This run uses the IHP SG13G2 PDK with a modified .lib file. The gates' delay, capacitance and power values were changed, so the results differ from those of the original IHP SG13G2. The other PDK files (.lef, .gds, wire RC) are unchanged.

===== src/rtl/apb_ecc_master.sv =====
// APB write initiator for the ECC_ENC_DEC slave: takes one command, issues the four
// register writes back-to-back, waits for operation_done (or timeout) and returns a response.
module apb_ecc_master #(
    parameter int DATA_WIDTH      = 32,
    parameter int AMBA_ADDR_WIDTH = 20,
    parameter int AMBA_WORD       = 32,
    parameter int TIMEOUT_CYCLES  = 1024
) (
    input  logic                       clk,
    input  logic                       rst,
    input  logic                       cmd_valid,
    output logic                       cmd_ready,
    input  logic [1:0]                 cmd_op,
    input  logic [DATA_WIDTH-1:0]      cmd_data,
    input  logic [1:0]                 cmd_width,
    input  logic [DATA_WIDTH-1:0]      cmd_noise,
    output logic [AMBA_ADDR_WIDTH-1:0] PADDR,
    output logic [AMBA_WORD-1:0]       PWDATA,
    output logic                       PENABLE,
    output logic                       PSEL,
    output logic                       PWRITE,
    input  logic                       operation_done,
    input  logic [DATA_WIDTH-1:0]      data_out,
    input  logic [1:0]                 num_of_errors,
    output logic                       resp_valid,
    input  logic                       resp_ready,
    output logic [DATA_WIDTH-1:0]      resp_data,
    output logic [1:0]                 resp_num_errors,
    output logic                       resp_timeout,
    output logic                       busy
);

    localparam logic [2:0] IDLE      = 3'd0;
    localparam logic [2:0] SETUP     = 3'd1;
    localparam logic [2:0] ACCESS    = 3'd2;
    localparam logic [2:0] WAIT_DONE = 3'd3;
    localparam logic [2:0] RESP      = 3'd4;

    localparam int CW = (TIMEOUT_CYCLES > 0) ? $clog2(TIMEOUT_CYCLES + 1) : 1;
    localparam logic [CW-1:0] TO_LIMIT = CW'(TIMEOUT_CYCLES);

    localparam logic [AMBA_ADDR_WIDTH-1:0] ADDR_CTRL  = AMBA_ADDR_WIDTH'(32'h00);
    localparam logic [AMBA_ADDR_WIDTH-1:0] ADDR_DATA  = AMBA_ADDR_WIDTH'(32'h04);
    localparam logic [AMBA_ADDR_WIDTH-1:0] ADDR_WIDTH = AMBA_ADDR_WIDTH'(32'h08);
    localparam logic [AMBA_ADDR_WIDTH-1:0] ADDR_NOISE = AMBA_ADDR_WIDTH'(32'h0C);

    typedef struct packed {
        logic [1:0]            op;
        logic [DATA_WIDTH-1:0] data;
        logic [1:0]            width;
        logic [DATA_WIDTH-1:0] noise;
    } cmd_t;

    logic [2:0]    state;
    logic [1:0]    idx;
    logic [CW-1:0] cnt;
    cmd_t          cmd_q;

    always_ff @(posedge clk or posedge rst) begin
        if (rst) begin
            state           <= IDLE;
            idx             <= '0;
            cnt             <= '0;
            cmd_q           <= '0;
            resp_data       <= '0;
            resp_num_errors <= '0;
            resp_timeout    <= 1'b0;
        end else begin
            case (state)
                IDLE: if (cmd_valid) begin
                    cmd_q <= '{op: cmd_op, data: cmd_data, width: cmd_width, noise: cmd_noise};
                    idx   <= '0;
                    state <= SETUP;
                end
                SETUP: state <= ACCESS;
                ACCESS: begin
                    if (idx == 2'd3) begin
                        cnt   <= '0;
                        state <= WAIT_DONE;
                    end else begin
                        idx   <= idx + 2'd1;
                        state <= SETUP;
                    end
                end
                WAIT_DONE: begin
                    if (cnt != '1) cnt <= cnt + 1'b1;
                    // A done in the same cycle as the timeout still wins
                    if (operation_done) begin
                        resp_data       <= data_out;
                        resp_num_errors <= num_of_errors;
                        resp_timeout    <= 1'b0;
                        state           <= RESP;
                    end else if (TIMEOUT_CYCLES != 0 && cnt == TO_LIMIT) begin
                        resp_data       <= '0;
                        resp_num_errors <= '0;
                        resp_timeout    <= 1'b1;
                        state           <= RESP;
                    end
                end
                RESP: if (resp_ready) state <= IDLE;
                default: state <= IDLE;
            endcase
        end
    end

    // APB outputs decode straight from state so a reset drops them without waiting for an edge
    always_comb begin
        PSEL    = 1'b0;
        PENABLE = 1'b0;
        PWRITE  = 1'b0;
        PADDR   = '0;
        PWDATA  = '0;
        if (state == SETUP || state == ACCESS) begin
            PSEL    = 1'b1;
            PWRITE  = 1'b1;
            PENABLE = (state == ACCESS);
            case (idx)
                2'd0: begin PADDR = ADDR_DATA;  PWDATA[DATA_WIDTH-1:0] = cmd_q.data;  end
                2'd1: begin PADDR = ADDR_WIDTH; PWDATA[1:0]            = cmd_q.width; end
                2'd2: begin PADDR = ADDR_NOISE; PWDATA[DATA_WIDTH-1:0] = cmd_q.noise; end
                default: begin PADDR = ADDR_CTRL; PWDATA[1:0]          = cmd_q.op;    end
            endcase
        end
    end

    assign cmd_ready  = (state == IDLE);
    assign busy       = (state != IDLE);
    assign resp_valid = (state == RESP);

endmodule


===== config.mk =====
export PLATFORM = ihp-sg13g2
export DESIGN_NAME = apb_ecc_master
export DESIGN_NICKNAME = d
export VERILOG_FILES = /design/src/rtl/apb_ecc_master.sv
export SDC_FILE = /design/constraint.sdc
export NUM_CORES = 1
export LEC_CHECK = 0
export BUFFER_PORTS_ARGS = -buffer_cell sg13g2_buf_2
export CAP_MARGIN = 20
export CORE_MARGIN = 18
export CORE_UTILIZATION = 45
export CTS_CLUSTER_DIAMETER = 80
export DETAILED_ROUTE_END_ITERATION = 16
export LIB_FILES = /design/modified/sg13g2_stdcell_typ_1p20V_25C.lib
export PLACE_DENSITY = 0.81
export SYNTH_ARGS = -nofsm -noshare
export SYNTH_HDL_FRONTEND = slang
export SYNTH_SLANG_ARGS = --single-unit

===== constraint.sdc =====
create_clock -name clk -period 3.29 [get_ports clk]
set_input_delay 0.1645 -clock clk [delete_from_list [all_inputs] [get_ports clk]]
set_output_delay 0.1645 -clock clk [all_outputs]
set_load 0.1 [all_outputs]

===== ihp-sg13g2_excerpts/config.mk =====
# Excerpt of ihp-sg13g2/config.mk
# The design's config.mk overrides what is set with ?=.
export DONT_USE_CELLS += \
sg13g2_lgcp_1 \
sg13g2_sighold \
sg13g2_slgcp_1 \
sg13g2_dfrbp_2
export IO_PLACER_V ?= Metal2
export IO_PLACER_H ?= Metal3
export CORE_MARGIN ?= 17.5
export PLACE_DENSITY ?= 0.65
export MIN_ROUTING_LAYER    ?= Metal2
export MAX_ROUTING_LAYER    ?= Metal5

===== ihp-sg13g2_excerpts/tech.lef =====
# Excerpt of ihp-sg13g2/lef/sg13g2_tech.lef
LAYER Metal1
  TYPE ROUTING ;
  DIRECTION HORIZONTAL ;
  PITCH 0.42 ;
  WIDTH 0.16 ;
END Metal1
LAYER Metal2
  TYPE ROUTING ;
  DIRECTION VERTICAL ;
  PITCH 0.48 ;
  WIDTH 0.20 ;
END Metal2
LAYER Metal3
  TYPE ROUTING ;
  DIRECTION HORIZONTAL ;
  PITCH 0.42 ;
  WIDTH 0.20 ;
END Metal3
LAYER Metal4
  TYPE ROUTING ;
  DIRECTION VERTICAL ;
  PITCH 0.48 ;
  WIDTH 0.20 ;
END Metal4
LAYER Metal5
  TYPE ROUTING ;
  DIRECTION HORIZONTAL ;
  PITCH 0.42 ;
  WIDTH 0.20 ;
END Metal5
# Excerpt of ihp-sg13g2/lef/sg13g2_stdcell.lef
SITE CoreSite
  CLASS CORE ;
  SIZE 0.48 BY 3.78 ;
END CoreSite

===== ihp-sg13g2_excerpts/setRC.tcl =====
# Excerpt of ihp-sg13g2/setRC.tcl
# Resistance in kohm and capacitance in pF, per um of wire. Final timing uses extracted values instead.
set_layer_rc -layer Metal2 -resistance 2.53519E-03 -capacitance 1.69121E-04
set_layer_rc -layer Metal3 -resistance 1.54329E-03 -capacitance 1.82832E-04
set_layer_rc -layer Metal4 -resistance 6.31424E-04 -capacitance 1.66454E-04
set_layer_rc -layer Metal5 -resistance 6.84051E-04 -capacitance 8.57431E-05
set_wire_rc -signal -resistance 2.07259E-03 -capacitance 1.73072E-04
set_wire_rc -clock -resistance 2.48603E-03 -capacitance 1.44812E-04

===== ihp-sg13g2_excerpts/modified/cells.lib =====
/* modified .lib (not the original values) */
/* Excerpt of the modified library that the flow read. It holds, for a selection of cell families,
   the type with the most instances after synthesis of run 1. Some cells of the worst setup path
   after layout of run 1 are included. Delay tables are given for some arcs of that path, cut to the
   rows and columns near its slews and loads. Further tables are examples, with their first few
   index points only. Everything else is left out. */
/* /design/modified/sg13g2_stdcell_typ_1p20V_25C.lib (modified) */
library (sg13g2_stdcell_typ_1p20V_25C) {
  delay_model : table_lookup;
  capacitive_load_unit (1,pf);
  leakage_power_unit : "1pW";
  time_unit : "1ns";
  voltage_unit : "1V";
  input_threshold_pct_fall : 50;
  input_threshold_pct_rise : 50;
  nom_voltage : 1.2;
  output_threshold_pct_fall : 50;
  output_threshold_pct_rise : 50;
  slew_lower_threshold_pct_fall : 20;
  slew_lower_threshold_pct_rise : 20;
  slew_upper_threshold_pct_fall : 80;
  slew_upper_threshold_pct_rise : 80;
  power_lut_template (POWER_7x7ds1) {
    variable_1 : input_transition_time;
    variable_2 : total_output_net_capacitance;
  }
  lu_table_template (TIMING_DELAY_7x7ds1) {
    variable_1 : input_net_transition;
    variable_2 : total_output_net_capacitance;
  }
  power_lut_template (passive_POWER_7x1ds1) {
    variable_1 : input_transition_time;
  }
  cell (sg13g2_a21oi_1) {
    area : 9.072;
    cell_leakage_power : 147.675;
    pin (Y) {
      direction : "output";
      function : "!((A1*A2)+B1)";
      max_capacitance : 0.3;
      timing () {
        related_pin : "A1";
        timing_sense : negative_unate;
        timing_type : combinational;
        cell_rise (TIMING_DELAY_7x7ds1) {
          index_1 ("0.0186, 0.0966");
          index_2 ("0.001, 0.0234");
          values ( \
            "0.0501939, 0.191212", \
            "0.0777331, 0.225943" \
          );
        }
      }
    }
    pin (A1) {
      direction : "input";
      capacitance : 0.00388796;
    }
    pin (A2) {
      direction : "input";
      capacitance : 0.00393384;
    }
    pin (B1) {
      direction : "input";
      capacitance : 0.00371299;
    }
  }
  cell (sg13g2_and2_1) {
    area : 9.072;
    cell_leakage_power : 89.4465;
    pin (X) {
      direction : "output";
      function : "(A*B)";
      max_capacitance : 0.3;
      timing () {
        related_pin : "A";
        timing_sense : positive_unate;
        timing_type : combinational;
        cell_rise (TIMING_DELAY_7x7ds1) {
          index_1 ("0.0186, 0.0966, 0.174");
          index_2 ("0.001, 0.0234, 0.039");
          values ( \
            "0.0457453, 0.0932066, 0.123362", \
            "0.0679562, 0.116089, 0.146192", \
            "0.0825316, 0.131235, 0.161493" \
          );
        }
      }
      internal_power () {
        related_pin : "B";
        rise_power (POWER_7x7ds1) {
          index_1 ("0.0186, 0.0966, 0.174");
          index_2 ("0.001, 0.0234");
          values ( \
            "0.00524454, 0.00551466", \
            "0.00507908, 0.00532089", \
            "0.00504894, 0.0052505" \
          );
        }
      }
    }
    pin (A) {
      direction : "input";
      capacitance : 0.00282224;
    }
    pin (B) {
      direction : "input";
      capacitance : 0.00281509;
    }
  }
  cell (sg13g2_buf_1) {
    area : 7.2576;
    cell_leakage_power : 114.73;
    pin (X) {
      direction : "output";
      function : "A";
      max_capacitance : 0.3;
      timing () {
        related_pin : "A";
        timing_sense : positive_unate;
        timing_type : combinational;
        cell_fall (TIMING_DELAY_7x7ds1) {
          index_1 ("0.0966, 0.174, 0.3294, 0.6408");
          index_2 ("0.0234, 0.039, 0.0648");
          values ( \
            "0.143557, 0.178856, 0.23687", \
            "0.165099, 0.200507, 0.258676", \
            "0.196535, 0.231848, 0.290081", \
            "0.239645, 0.274993, 0.333088" \
          );
        }
      }
    }
    pin (A) {
      direction : "input";
      capacitance : 0.0026708;
    }
  }
  cell (sg13g2_dfrbpq_1) {
    area : 48.9888;
    cell_leakage_power : 372.677;
    pin (Q) {
      direction : "output";
      function : "IQ";
      max_capacitance : 0.3;
      timing () {
        related_pin : "CLK";
        timing_sense : non_unate;
        timing_type : rising_edge;
        cell_rise (TIMING_DELAY_7x7ds1) {
          index_1 ("0.0186, 0.0966");
          index_2 ("0.001, 0.0234, 0.039, 0.0648");
          values ( \
            "0.143807, 0.203832, 0.243682, 0.309803", \
            "0.178372, 0.238926, 0.278883, 0.344674" \
          );
        }
      }
    }
    pin (CLK) {
      direction : "input";
      capacitance : 0.00371137;
      internal_power () {
        rise_power (passive_POWER_7x1ds1) {
          index_1 ("0.0186, 0.0966, 0.174");
          values ( \
            "0.00618621, 0.00596988, 0.00598466" \
          );
        }
      }
    }
    pin (D) {
      direction : "input";
      capacitance : 0.00190229;
    }
    pin (RESET_B) {
      direction : "input";
      capacitance : 0.00681612;
    }
    ff (IQ,IQN) {
      clear : "RESET_B'";
      clocked_on : "CLK";
      next_state : "D";
    }
  }
  cell (sg13g2_inv_1) {
    area : 5.4432;
    cell_leakage_power : 50.4026;
    pin (Y) {
      direction : "output";
      function : "!(A)";
      max_capacitance : 0.3;
      timing () {
        related_pin : "A";
        timing_sense : negative_unate;
        timing_type : combinational;
        cell_rise (TIMING_DELAY_7x7ds1) {
          index_1 ("0.0186, 0.0966, 0.174");
          index_2 ("0.001, 0.0234, 0.039");
          values ( \
            "0.0189195, 0.0781051, 0.117886", \
            "0.0366467, 0.117189, 0.158555", \
            "0.0455026, 0.148148, 0.194338" \
          );
        }
      }
    }
    pin (A) {
      direction : "input";
      capacitance : 0.0029248;
    }
  }
  cell (sg13g2_mux2_1) {
    area : 18.144;
    cell_leakage_power : 216.778;
    pin (X) {
      direction : "output";
      function : "(!S*A0)+(S*A1)";
      max_capacitance : 0.3;
      timing () {
        related_pin : "A0";
        timing_sense : positive_unate;
        timing_type : combinational;
        cell_rise (TIMING_DELAY_7x7ds1) {
          index_1 ("0.0186, 0.0966, 0.174");
          index_2 ("0.001, 0.0234, 0.039");
          values ( \
            "0.0800954, 0.151691, 0.196694", \
            "0.1161, 0.188033, 0.233133", \
            "0.1406, 0.213439, 0.258684" \
          );
        }
      }
      internal_power () {
        related_pin : "S";
        rise_power (POWER_7x7ds1) {
          index_1 ("0.0186, 0.0966");
          index_2 ("0.001, 0.0234, 0.039");
          values ( \
            "0.00698911, 0.00728217, 0.00730335", \
            "0.00691878, 0.00719698, 0.00724195" \
          );
        }
      }
    }
    pin (A0) {
      direction : "input";
      capacitance : 0.00305861;
    }
    pin (A1) {
      direction : "input";
      capacitance : 0.00317307;
    }
    pin (S) {
      direction : "input";
      capacitance : 0.00555534;
    }
  }
  cell (sg13g2_nand2_1) {
    area : 7.2576;
    cell_leakage_power : 62.5591;
    pin (Y) {
      direction : "output";
      function : "!(A*B)";
      max_capacitance : 0.3;
    }
    pin (A) {
      direction : "input";
      capacitance : 0.00271277;
    }
    pin (B) {
      direction : "input";
      capacitance : 0.00279943;
    }
  }
  cell (sg13g2_nand2b_1) {
    area : 9.072;
    pin (Y) {
      direction : "output";
      function : "!(!A_N*B)";
      max_capacitance : 0.3;
      timing () {
        related_pin : "B";
        timing_sense : negative_unate;
        timing_type : combinational;
        cell_fall (TIMING_DELAY_7x7ds1) {
          index_1 ("0.174, 0.3294");
          index_2 ("0.0234, 0.039, 0.0648, 0.108");
          values ( \
            "0.186901, 0.250928, 0.351992, 0.5187", \
            "0.234784, 0.306657, 0.414799, 0.585273" \
          );
        }
      }
    }
    pin (A_N) {
      direction : "input";
      capacitance : 0.00210765;
    }
    pin (B) {
      direction : "input";
      capacitance : 0.00284385;
    }
  }
  cell (sg13g2_nor2_1) {
    area : 7.2576;
    cell_leakage_power : 52.2418;
    pin (Y) {
      direction : "output";
      function : "!(A+B)";
      max_capacitance : 0.3;
      timing () {
        related_pin : "A";
        timing_sense : negative_unate;
        timing_type : combinational;
        cell_rise (TIMING_DELAY_7x7ds1) {
          index_1 ("0.0966, 0.174");
          index_2 ("0.001, 0.0234, 0.039");
          values ( \
            "0.0702033, 0.218323, 0.314709", \
            "0.0839608, 0.24738, 0.344996" \
          );
        }
      }
    }
    pin (A) {
      direction : "input";
      capacitance : 0.00304068;
    }
    pin (B) {
      direction : "input";
      capacitance : 0.00291906;
    }
  }
  cell (sg13g2_o21ai_1) {
    area : 9.072;
    cell_leakage_power : 148.169;
    pin (Y) {
      direction : "output";
      function : "!((A1+A2)*B1)";
      max_capacitance : 0.3;
      timing () {
        related_pin : "A1";
        timing_sense : negative_unate;
        timing_type : combinational;
        cell_rise (TIMING_DELAY_7x7ds1) {
          index_1 ("0.0186, 0.0966, 0.174");
          index_2 ("0.001, 0.0234");
          values ( \
            "0.0755309, 0.252699", \
            "0.107744, 0.289316", \
            "0.128689, 0.320654" \
          );
        }
      }
    }
    pin (A1) {
      direction : "input";
      capacitance : 0.00414701;
    }
    pin (A2) {
      direction : "input";
      capacitance : 0.00410894;
    }
    pin (B1) {
      direction : "input";
      capacitance : 0.00394784;
    }
  }
  cell (sg13g2_or2_1) {
    area : 9.072;
    cell_leakage_power : 108.001;
    pin (X) {
      direction : "output";
      function : "(A+B)";
      max_capacitance : 0.3;
      timing () {
        related_pin : "A";
        timing_sense : positive_unate;
        timing_type : combinational;
        cell_rise (TIMING_DELAY_7x7ds1) {
          index_1 ("0.0186, 0.0966, 0.174");
          index_2 ("0.001, 0.0234, 0.039");
          values ( \
            "0.0366384, 0.0795216, 0.107753", \
            "0.0607948, 0.104018, 0.132284", \
            "0.0763731, 0.120162, 0.148401" \
          );
        }
      }
    }
    pin (A) {
      direction : "input";
      capacitance : 0.00259219;
    }
    pin (B) {
      direction : "input";
      capacitance : 0.00241198;
    }
  }
  cell (sg13g2_tielo) {
    area : 7.2576;
    cell_leakage_power : 49.1708;
    pin (L_LO) {
      direction : "output";
      function : "0";
    }
  }
  cell (sg13g2_xnor2_1) {
    area : 14.5152;
    cell_leakage_power : 136.337;
    pin (Y) {
      direction : "output";
      function : "!(A^B)";
      max_capacitance : 0.3;
      timing () {
        related_pin : "A";
        timing_sense : non_unate;
        timing_type : combinational;
        cell_fall (TIMING_DELAY_7x7ds1) {
          index_1 ("0.0186, 0.0966, 0.174, 0.3294");
          index_2 ("0.001, 0.0234");
          values ( \
            "0.0377868, 0.11209", \
            "0.0601821, 0.140816", \
            "0.0748346, 0.165677", \
            "0.0950687, 0.206835" \
          );
        }
      }
    }
    pin (A) {
      direction : "input";
      capacitance : 0.00758942;
    }
    pin (B) {
      direction : "input";
      capacitance : 0.00686922;
    }
  }
}

# results with the modified .lib
Yosys cells after proc, flatten, opt, wreduce, memory -nomap -nowiden

Index checks and enable logic that the tools add are counted.

Flip-flop bits (word level): 119
Word-level logic and storage cells: 64
Output and inout port bits: 93
Input port bits: 107

Equal/unequal tests: 15
Reductions and logical operators: 12
Add/subtract/negate cells: 2
Multiplexer cells: 25

Operators with widths:

| kind                                                | count |
|---|---|
| 2-to-1 mux 32 bit                                   | 3 |
| case mux 30 bit (2 select lines)                    | 1 |
| 2-to-1 mux 11 bit                                   | 2 |
| case mux 11 bit (2 select lines)                    | 1 |
| case mux 3 bit (5 select lines)                     | 1 |
| 2-to-1 mux 3 bit                                    | 4 |
| case mux 4 bit (3 select lines)                     | 1 |
| adder 11 x 1 -> 11 bit, second input constant       | 1 |
| equality test 11 bit, second input constant         | 1 |
| != test 11 bit, second input constant               | 1 |
| 2-to-1 mux 2 bit                                    | 5 |
| AND reduction 3 bit                                 | 3 |
| != test 2 bit, second input constant                | 4 |
| equality test 3 x 2 -> 1 bit, second input constant | 2 |
| case mux 2 bit (3 select lines)                     | 1 |
| nonzero test 2 bit                                  | 3 |
| equality test 2 bit, second input constant          | 2 |
| 2-to-1 mux 1 bit                                    | 4 |
| 2-to-1 mux 4 bit                                    | 1 |
| case mux 2 bit (2 select lines)                     | 1 |
| AND reduction 2 bit                                 | 2 |
| equality test 3 x 1 -> 1 bit, second input constant | 1 |
| equality test 3 bit, second input constant          | 1 |
| logical NOT 3 bit                                   | 1 |
| other kinds (7)                                     | 7 |

Longest topological paths before layout

Gate-level depths: netlist of run 1.

Word-level depth: 4
Gate-level depth with buffers: 8
Depth with buffers taken out: 5

Worst setup path before layout of run 1

OpenSTA, ideal clock, no wires.

Kind: reg-to-output
Start point: reg state[0]
End point: out PWDATA[10]
Buffers on the path: 3
Cell stages (with the launch flop): 8
Slack: 1.014 ns
Data arrival time: 2.112 ns
Required time: 3.125 ns
Cell sequence: dfrbpq_1 buf_16 xnor2_1 nor2_1 nand2b_1 buf_2 buf_4 nor2_1

Word-level cells in the longest chain between the ends: 3
Elaborated cells on any way between the ends: 4
Classes of those cells: eq/ne (2); mux (1); reduce/logical (1)

Ends and longest elaborated chain:

| what                                                                         | RTL line | text |
|---|---|---|
| start, declared                                                              | 54       | `logic [2:0] state;` |
| start signal, assigned                                                       | 61       | `state <= IDLE;` |
| start signal, assigned                                                       | 73       | `state <= SETUP;` |
| start signal, assigned                                                       | 75       | `SETUP: state <= ACCESS;` |
| equality test 3 x 1 -> 1 bit or equality test 3 x 2 -> 1 bit (tied branches) | 113      | `if (state == SETUP \|\| state == ACCESS) begin` |
| logical OR 1 bit *                                                           | 113      |  |
| 2-to-1 mux 32 bit *                                                          | 113      |  |
| end, declared                                                                | 18       | `output logic [AMBA_WORD-1:0] PWDATA,` |

Mark *: on every way between the ends. The rest lies on a longest branch, timed or not.

Final worst setup path of run 1

Start point: reg state[0]
End point: out PWDATA[25]

The elaborated chain is that of the path after synthesis.

Use of the excerpt's cells after synthesis of run 1

Instances and area:

| cell                          | count | area of all instances (um^2) |
|---|---|---|
| dfrbpq_1                      | 119   | 5,829.7 |
| and2_1                        | 70    | 635.0 |
| mux2_1                        | 61    | 1,106.8 |
| nor2_1                        | 41    | 297.6 |
| a21oi_1                       | 38    | 344.7 |
| buf_1                         | 27    | 196.0 |
| inv_1                         | 16    | 87.1 |
| o21ai_1                       | 15    | 136.1 |
| nand2_1                       | 5     | 36.3 |
| nand2b_1                      | 4     | 36.3 |
| xnor2_1                       | 3     | 43.5 |
| or2_1                         | 1     | 9.1 |
| tielo                         | 1     | 7.3 |
| types not in the excerpt (21) | 104   | 1,634.6 |
| total                         | 505   | 10,400.0 |

Slew, load and delay along the final worst setup path of run 1

With extracted wires. A load is pins plus wire; the timer also models wire resistance, so a delay can differ from the table's value at that load.

Kind: reg-to-output
Clock arrival at the launching flip-flop: 0.3871 ns

Arcs:

| cell     | timing arc | edge in and out | wire delay to the input (ns) | input transition (ns) | fanout | load capacitance (pF) | arc delay (ns) | arrival at the output (ns) |
|---|---|---|---|---|---|---|---|---|
| dfrbpq_1 | CLK -> Q   | rise -> rise    | 0.0000                       | 0.0259                | 8      | 0.0376                | 0.2433         | 0.6304 |
| xnor2_1  | A -> Y     | rise -> fall    | 0.0002                       | 0.1449                | 2      | 0.0103                | 0.1056         | 0.7361 |
| nor2_1   | B -> Y     | fall -> rise    | 0.0001                       | 0.0681                | 5      | 0.0259                | 0.2190         | 0.9552 |
| nand2b_1 | B -> Y     | rise -> fall    | 0.0005                       | 0.2410                | 7      | 0.0446                | 0.2965         | 1.2521 |
| buf_1    | A -> X     | fall -> fall    | 0.0015                       | 0.2590                | 7      | 0.0362                | 0.2108         | 1.4644 |
| buf_1    | A -> X     | fall -> fall    | 0.0011                       | 0.1205                | 8      | 0.0344                | 0.1747         | 1.6402 |
| nor2_1   | A -> Y     | fall -> rise    | 0.0006                       | 0.1135                | 1      | 0.0074                | 0.1163         | 1.7571 |
| buf_2    | A -> X     | rise -> rise    | 0.0001                       | 0.0918                | 1      | 0.1041                | 0.2436         | 2.0008 |

Data arrival time: 2.0026 ns
Required time: 3.1255 ns
Slack: 1.1229 ns

# results with the modified .lib
==> results of run 1 <==
## Yosys cell counts (all sizes together) (4+ instances only)
cell type  number
a21o           36
a21oi          38
a22oi           4
and2           70
and3            4
and4            5
buf            54
dfrbpq        119
inv            16
mux2           69
nand2           6
nand2b          4
nand3           4
nor2           41
nor2b           4
o21ai          15
## registers in the layout, summed over array words and instances, names as in the netlist
signal / count
resp_num_errors: 2
cnt: 11
resp_data: 32
state: 3
cmd_q: 68
idx: 2
resp_timeout: 1
## worst paths after layout
kind	endpoint	depth (start not counted)
setup / recovery	PWDATA[25]	7
min in group clk	resp_timeout	2
hold reg to reg	resp_timeout	2
max in group asynchronous	cmd_q[13]	5
setup reg to reg	cmd_q[7]	6
hold / removal	cmd_q[66]	2
## power groups by stage
stage                     Clock [mW]  Sequential [mW]  Combinational, mW
after floorplan                    0             2.43               2.05
after global placement             0             1.85               3.06
after detailed placement           0             1.87               3.10
after CTS                       1.67             1.87               3.16
after global routing            1.76             1.93               3.35
final                           1.66             1.88               3.20
## per-stage QoR
step / power [mW] / hold slack [ns] / setup slack (ns)
after floorplan: 4.481 / 0.2468 / 0.4681
after global placement: 4.908 / 0.2789 / 1.679
after detailed placement: 4.973 / 0.2753 / 1.573
after CTS: 6.705 / 0.1343 / 1.156
after global routing: 7.032 / 0.1388 / 0.9702
final: 6.737 / 0.1562 / 1.123
## kinds of logic after synthesis
group	synth area share [%]
simple gates	12.67
buf+inv	8.304
xor+xnor	0.4187
compound gates	9.576
flops	56.05
mux	12.91
other cells	0.06978
## layer usage
metal | routed length, µm | GRT usage (%) | part of all wire, % | vias up
Metal1 | - | - | - | 2500
Metal2 | 14430 | 25.95 | 55 | 2362
Metal3 | 11010 | 14.29 | 42 | 152
Metal4 | 831 | 0.1879 | 3.2 | 0
Metal5 | 0 | 0 | 0 | -
## area by class of cell
type / instances / area share [%]
Clock buffer: 58 / 10.81
Inverter: 16 / 0.5759
Multi-Input combinational cell: 315 / 24.46
Sequential cell: 119 / 38.55
Tie cell: 18 / 0.8638
Timing Repair Buffer: 339 / 24.74
==> impl_metrics.json, run 1 <==
{
  "status": "finished, violations left",
  "violations": "fanout limit",
  "htreeDepth": 5,
  "port_buffers": 181,
  "cts_resized": 0,
  "p_sw_share_pct": 51.17,
  "cpPeakStageDelay_ns": 0.30,
  "fin_util_pct": 67.63,
  "final_common_cell": "buf_2",
  "syn_area_um2": 10400,
  "min_period_ns": 2.167,
  "viasPerCell": 5.797,
  "drt_iter0_markers": 229,
  "chipWidth_um": 188.0,
  "worst-path-buf-inv": 3,
  "synth_area_leaders": "dfrbpq_1 56%, mux2_1 11%, and2_1 6.1%, a21o_1 4.4%, a21oi_1 3.3%",
  "clk_path_buf_depth": 3,
  "clk_transition_reported_paths_ns": 0.03,
  "p_comb_share_pct": 47.5,
  "routed_wl_um": 26270,
  "cp_top_family": "simple AND/OR/NAND/NOR gates",
  "cts_hold_buf": 105,
  "final_cell_count_no_fill": 865,
  "grt_max_degree": 17,
  "hpwl_um": 17370,
  "cp-startpoint": "state[0]",
  "post_dp_cell_area_um2": 11770,
  "clkPwrFrac_pct": 24.6,
  "gp_congestion": 0.5869,
  "dpl.cell_count": 702,
  "synth.avg_cell_area_um2": 20.59,
  "end_kind": "primary output",
  "grt_pass1_vias": 5348,
  "drt-pass1-iter-count": 4,
  "critPathLaunchType": "register",
  "fp.dieArea_um2": 35350,
  "slew-limit-headroom_pct": 84.40,
  "critPathKind": "register to primary output",
  "fin_worst_skew_ns": 0.009451,
  "cts.sinks": 119,
  "core_area_um2": 22360,
  "rows": 39,
  "cts_made_buffers": 49,
  "crit_chain": "xnor2_1 > nor2_1 > nand2b_1 > buf_1 > buf_1 > nor2_1 > buf_2",
  "final_cell_mix": "181 x buf_2, 119 x dfrbpq_1, 105 x dlygate4sd3_1",
  "drv_cap": 0,
  "ys_ff_latch": 119,
  "crit_fanout": 8,
  "synth_cell_types": 34,
  "rsz0062_at_grt": "no",
  "synth_top_area_share_pct": 56.05,
  "r2r_setup_slack_ns": 1.62,
  "leakagePower_nw": 543.5,
  "setup_viol_count_final": 0,
  "nWellTaps": 0,
  "clock_latency_ns": 0.39,
  "fin_crit_sh_pct": 65.87,
  "fin_tns_setup_ns": 0,
  "finalHoldViolCount": 0,
  "die_y_um": 188.0,
  "grt_util_all_layers_pct": 9.759,
  "cp.arrival_ns": 2.00,
  "fillCellCount": 949,
  "power_switching_mw": 3.448,
  "areaGrowthSynthToFinish_pct": 45.41,
  "ir_worst_vdd_v": 0.008870,
  "postRouteAntennaNets": 0,
  "critPathSlowestCell": "nand2b_1",
  "antenna_cells": 0,
  "synth-seq-area-share_pct": 56.05,
  "min_path_type": "input pin to asynchronous set/reset pin",
  "multi_input_area_um2": 3700,
  "internal_power_mw": 3.289,
  "seq_area_um2": 5830,
  "finish.net_count": 965,
  "drive_above_1_share_pct": 29.02,
  "overflow": 0,
  "cts_setup_buffers": 0,
  "syn_inst": 505,
  "worst_pin_slew_ns": 0.3912,
  "worst_ep_required_time_ns": 3.13,
  "powerDensity_nw_per_um2": 445.5,
  "drc": 0,
  "fmaxAchievable_ghz": 0.4614,
  "ios": 200,
  "design_area_um2": 15120,
  "cts_tree": "done",
  "grt_pass1_wl_um": 39740,
  "ys_warn_count": 1,
  "drv_fanout": 1,
  "yosys.area.top_type": "dfrbpq_1",
  "antenna_found_initial": 0,
  "pwr-share-seq_pct": 27.9,
  "rr_startpoint": "state[0]",
  "synth_flop_cell": "dfrbpq_1",
  "slew_violations": 0,
  "root_buffer": "buf_8",
  "start_util_pct": 46.51,
  "vias": 5014,
  "wl_per_cell_um": 30.37
}
(Power assumes the default switching activity.)
==> inputs of run 2 (changes only) <==
clock period = 2.24 ns   (was 3.29 ns; I/O delays follow)
# results with the modified .lib
==> run 2 against run 1 <==
Net effect:
- critical path type unchanged
- sequential share of layout area shrank 0.11 points
- total power grew 47%
- cell count grew 0.23%
- the flow still finishes with violations (fanout limit)
- hold slack gained 0.11 ns
- non-clock buffer count grew 2
- count of clock-buffer cells in the layout is the same
- wire length shrank 0.50%
- design area grew 0.29%
- combinational power grew 48%
- sequential cell count is the same
- via count shrank 1.1%
- register-to-register slack lost 1.0 ns
==> impl_metrics.json, run 2 (synthesized netlist as in run 1, its figures left out) <==
{
  "drv_cap": 0,
  "critPathKind": "register to primary output",
  "timing.hold.ws_ns": 0.2625,
  "grt_max_degree": 17,
  "slew_violations": 0,
  "ios": 200,
  "finalPower_mw": 9.927,
  "cp.arrival_ns": 1.93,
  "regMostFlops": "cmd_q",
  "drt_iter0_markers": 241,
  "final_cell_count_no_fill": 867,
  "drive_above_1_share_pct": 29.30,
  "start_util_pct": 46.51,
  "design_area_um2": 15170,
  "wl_per_cell_um": 30.14,
  "cts.sinks": 119,
  "chipWidth_um": 188.0,
  "setup_viol_count_final": 0,
  "cts_made_buffers": 49,
  "min_period_ns": 2.038,
  "grt_util_all_layers_pct": 9.742,
  "hpwl_um": 17300,
  "final_cell_mix": "182 x buf_2, 119 x dfrbpq_1, 106 x dlygate4sd3_1",
  "post_dp_cell_area_um2": 11800,
  "grt_pass1_vias": 5296,
  "cts_tree": "done",
  "fmaxAchievable_ghz": 0.4908,
  "crit_chain": "xnor2_1 > nor2_1 > nand2b_1 > buf_8 > buf_1 > nor2_1 > buf_2",
  "antenna_cells": 0,
  "root_buffer": "buf_8",
  "clk_transition_reported_paths_ns": 0.03,
  "grt_pass1_wl_um": 39550,
  "reg_top3": "cmd_q (68), resp_data (32), cnt (11)",
  "nWellTaps": 0,
  "antenna_found_initial": 0,
  "powerDensity_nw_per_um2": 654.5,
  "worst-path-buf-inv": 3,
  "clk_path_buf_depth": 3,
  "min_path_type": "input pin to register",
  "status": "finished, violations left",
  "routed_wl_um": 26140,
  "worst_pin_slew_ns": 0.5731,
  "fin_util_pct": 67.83,
  "finish.net_count": 967,
  "fin_crit_sh_pct": 90.97,
  "rsz0062_at_grt": "no",
  "setup_ws_ns": 0.2023,
  "overflow": 0,
  "worst_ep_required_time_ns": 2.13,
  "fin_tns_setup_ns": 0,
  "cpPeakStageDelay_ns": 0.30,
  "postRouteAntennaNets": 0,
  "crit_fanout": 8,
  "critPathSlowestCell": "nand2b_1",
  "drc": 0,
  "vias": 4958,
  "rows": 39,
  "leakagePower_nw": 548.1,
  "clock_latency_ns": 0.40,
  "slew-limit-headroom_pct": 77.14,
  "fp.dieArea_um2": 35350,
  "finalHoldViolCount": 0,
  "core_area_um2": 22360,
  "largest_reg_flops": 68,
  "drv_fanout": 1,
  "areaGrowthSynthToFinish_pct": 45.83,
  "end_kind": "primary output",
  "die_y_um": 188.0,
  "dpl_worst_slack_ns": 0.6348,
  "fin_worst_skew_ns": 0.01447,
  "cp_top_family": "simple AND/OR/NAND/NOR gates",
  "gp_congestion": 0.6057,
  "drt-pass1-iter-count": 5,
  "critPathLaunchType": "register",
  "violations": "fanout limit",
  "fillCellCount": 911,
  "ir_worst_vdd_v": 0.006548,
  "viasPerCell": 5.719,
  "port_buffers": 181,
  "htreeDepth": 5,
  "dpl.cell_count": 703,
  "final_common_cell": "buf_2",
  "cpMostUsedCell": "nor2_1"
}
-- run 2: repair_timing --
action                                  CTS  global route
endpoints found under the hold margin   107             0
setup buffers                             0             0
hold buffers                            106             0
gates resized for setup                   0             0
endpoints found under the setup margin    0             0
-- run 2: worst reg2reg max path, stage by stage (launching register included) --
cell and delay [ns]:
dfrbpq_1 0.24, nor3_1 0.07, and4_1 0.08, o21ai_1 0.46
buf_1 0.28, buf_1 0.23, a21o_1 0.17
-- run 2: final cells by class --
type	count	area [µm²]	share of cell area, %
clock buffer	58	1635	10.78
timing repair buffer	341	3783	24.94
tie	18	130.6	0.8613
multi-input combinational	315	3700	24.39
sequential	119	5830	38.44
inverter	16	88.91	0.5862
-- run 2: per-layer routing --
metal / up-vias / routed length, µm / GRT usage (%)
Metal5: - / 0 / 0
Metal1: 2493 / - / -
Metal3: 111 / 11000 / 14.29
Metal4: 0 / 591 / 0
Metal2: 2354 / 14540 / 26.06
-- run 2: power breakdown --
| part | switching [mW] | internal (mW) | total [mW] |
|---|---|---|---|
| clock network | 0.999 | 1.45 | 2.45 |
| registers | 0.399 | 2.35 | 2.75 |
| logic | 3.68 | 1.05 | 4.73 |
-- run 2: worst paths after layout --
| check | start | to | slack [ns] | depth (start not counted) |
|---|---|---|---|---|
| setup / recovery | state[0] | PWDATA[31] | 0.20 | 7 |
| hold / removal | resp_ready | state[2] | 0.26 | 3 |
| setup reg to reg | cnt[9] | resp_data[3] | 0.59 | 6 |
| hold reg to reg | cmd_q[27] | cmd_q[27] | 0.30 | 1 |
| max in group asynchronous | rst | cmd_q[24] | 1.27 | 5 |
| min in group asynchronous | rst | cmd_q[66] | 0.34 | 3 |
==> inputs of run 3 (changes only) <==
CORE_ASPECT_RATIO = 1.25   (was not set)
clock period = 1.9 ns   (was 2.24 ns; I/O delays follow)
# results with the modified .lib
==> run 3 against run 2 <==
Net effect:
- the run still ends with fanout limit unresolved
- cell count up 0.81%
- count of clock-buffer cells in the layout did not move
- setup slack got worse by 0.079 ns
- die area up 0.19%
- critical path type unchanged
- critical endpoint is now PWDATA[9]
- largest power group unchanged
- highest routed layer is now Metal5
==> impl_metrics.json, run 3 (synthesized netlist as in run 1, its figures left out) <==
{
  "rsz0062_at_grt": "no",
  "ios": 200,
  "rr_startpoint": "state[0]",
  "status": "finished, violations left",
  "root_buffer": "buf_8",
  "core_area_um2": 22510,
  "grt_pass1_wl_um": 40930,
  "min_period_ns": 1.777,
  "die_y_um": 206.0,
  "crit_fanout": 8,
  "wl_per_cell_um": 30.96,
  "critPathLaunchType": "register",
  "cts.sinks": 119,
  "clk_transition_reported_paths_ns": 0.03,
  "clock_latency_ns": 0.39,
  "cts_made_buffers": 49,
  "grt_pass1_vias": 5442,
  "violations": "fanout limit",
  "ir_worst_vdd_v": 0.01184,
  "final_cell_mix": "179 x buf_2, 119 x dfrbpq_1, 106 x dlygate4sd3_1",
  "slew-limit-headroom_pct": 85.54,
  "drc": 0,
  "final_common_cell": "buf_2",
  "worst_pin_slew_ns": 0.3627,
  "fp.dieArea_um2": 35420,
  "fin_crit_sh_pct": 93.52,
  "cp.arrival_ns": 1.68,
  "postRouteAntennaNets": 0,
  "start_util_pct": 46.20,
  "worst_ep_required_time_ns": 1.80,
  "cts_tree": "done",
  "dpl.cell_count": 710,
  "slew_violations": 0,
  "fin_worst_skew_ns": 0.01115,
  "antenna_cells": 0,
  "r2r_setup_slack_ns": 0.47,
  "clk_path_buf_depth": 3,
  "finish.net_count": 974,
  "fin_tns_setup_ns": 0,
  "areaGrowthSynthToFinish_pct": 46.82,
  "regMostFlops": "cmd_q",
  "grt_max_degree": 17,
  "port_buffers": 181,
  "grt_util_all_layers_pct": 10.17,
  "drt-pass1-iter-count": 5,
  "routed_wl_um": 27060,
  "largest_reg_flops": 68,
  "reg_top3": "cmd_q (68), resp_data (32), cnt (11)",
  "gp_congestion": 0.5844,
  "chipWidth_um": 172.0,
  "fmaxAchievable_ghz": 0.5628,
  "overflow": 0,
  "viasPerCell": 5.900,
  "drt_iter0_markers": 217,
  "reg2reg_depth": 6,
  "drive_above_1_share_pct": 29.75,
  "end_kind": "primary output",
  "final_cell_count_no_fill": 874,
  "leakagePower_nw": 555.0,
  "finalHoldViolCount": 0,
  "htreeDepth": 5,
  "antenna_found_initial": 0,
  "min_path_type": "input pin to asynchronous set/reset pin",
  "hpwl_um": 17730,
  "vias": 5157,
  "rows": 44,
  "r2r-end": "resp_num_errors[1]",
  "nWellTaps": 0,
  "setup_viol_count_final": 0,
  "powerDensity_nw_per_um2": 776.4,
  "drv_cap": 0,
  "drv_fanout": 1,
  "critPathKind": "register to primary output"
}
==> run 3: worst max path at each step <==
stage | start | endpoint | depth (start not counted)
CTS | state[0] | PWDATA[10] | 7
global placement | state[0] | PWDATA[9] | 7
finish | state[0] | PWDATA[9] | 7
detailed placement | state[0] | resp_data[31] | 6
global route | state[0] | PWDATA[9] | 7
floorplan | state[0] | PWDATA[10] | 7
==> run 3: per-layer routing <==
layer / up-vias / global-route usage [%] / wire (µm)
Metal2: 2453 / 27.05 / 14990
Metal4: 5 / 0.5168 / 1103
Metal3: 181 / 14.45 / 10950
Metal1: 2518 / - / -
Metal5: - / 0 / 23
==> run 3: critical path, cell delays in order (launching register included) <==
cell and delay [ns]:
dfrbpq_1 0.25, xnor2_1 0.12, nor2_2 0.16, nand2b_1 0.11
buf_2 0.15, buf_2 0.16, nor2_1 0.11, buf_2 0.24
==> run 3: report_power, final <==
group          switching, mW  internal (mW)
Sequential             0.492           2.77
Clock                   1.17           1.71
Combinational           4.43           1.28
Total                   6.10           5.76
==> run 3: area by class of cell <==
| class | count | area (µm²) |
|---|---|---|
| fill | 907 | 7243 |
| sequential | 119 | 5830 |
| timing repair buffer | 348 | 3879 |
| multi-input combinational | 315 | 3707 |
| clock buffer | 58 | 1635 |
| tie | 18 | 130.6 |
| inverter | 16 | 88.91 |
==> run 3: what timing repair did <==
item                                    CTS  global route
gates resized for setup                   0            14
setup buffers                             0             0
hold buffers                            106             0
endpoints found under the setup margin    0            15
endpoints found under the hold margin   106             0
==> run 3: stage by stage <==
step	hold WS (ns)	area, µm²	worst slack [ns]	total power, mW	utilization (%)
after floorplan	0.1773	10530	0.07175	7.752	-
after detailed placement	0.2807	11840	0.4691	8.671	52.60
after global placement	0.2780	11840	0.5280	8.528	52.60
after global routing	0.07485	15270	0.01624	12.34	67.83
after CTS	0.07367	15210	0.04091	11.68	67.55
final	0.09557	15270	0.1231	11.86	67.83
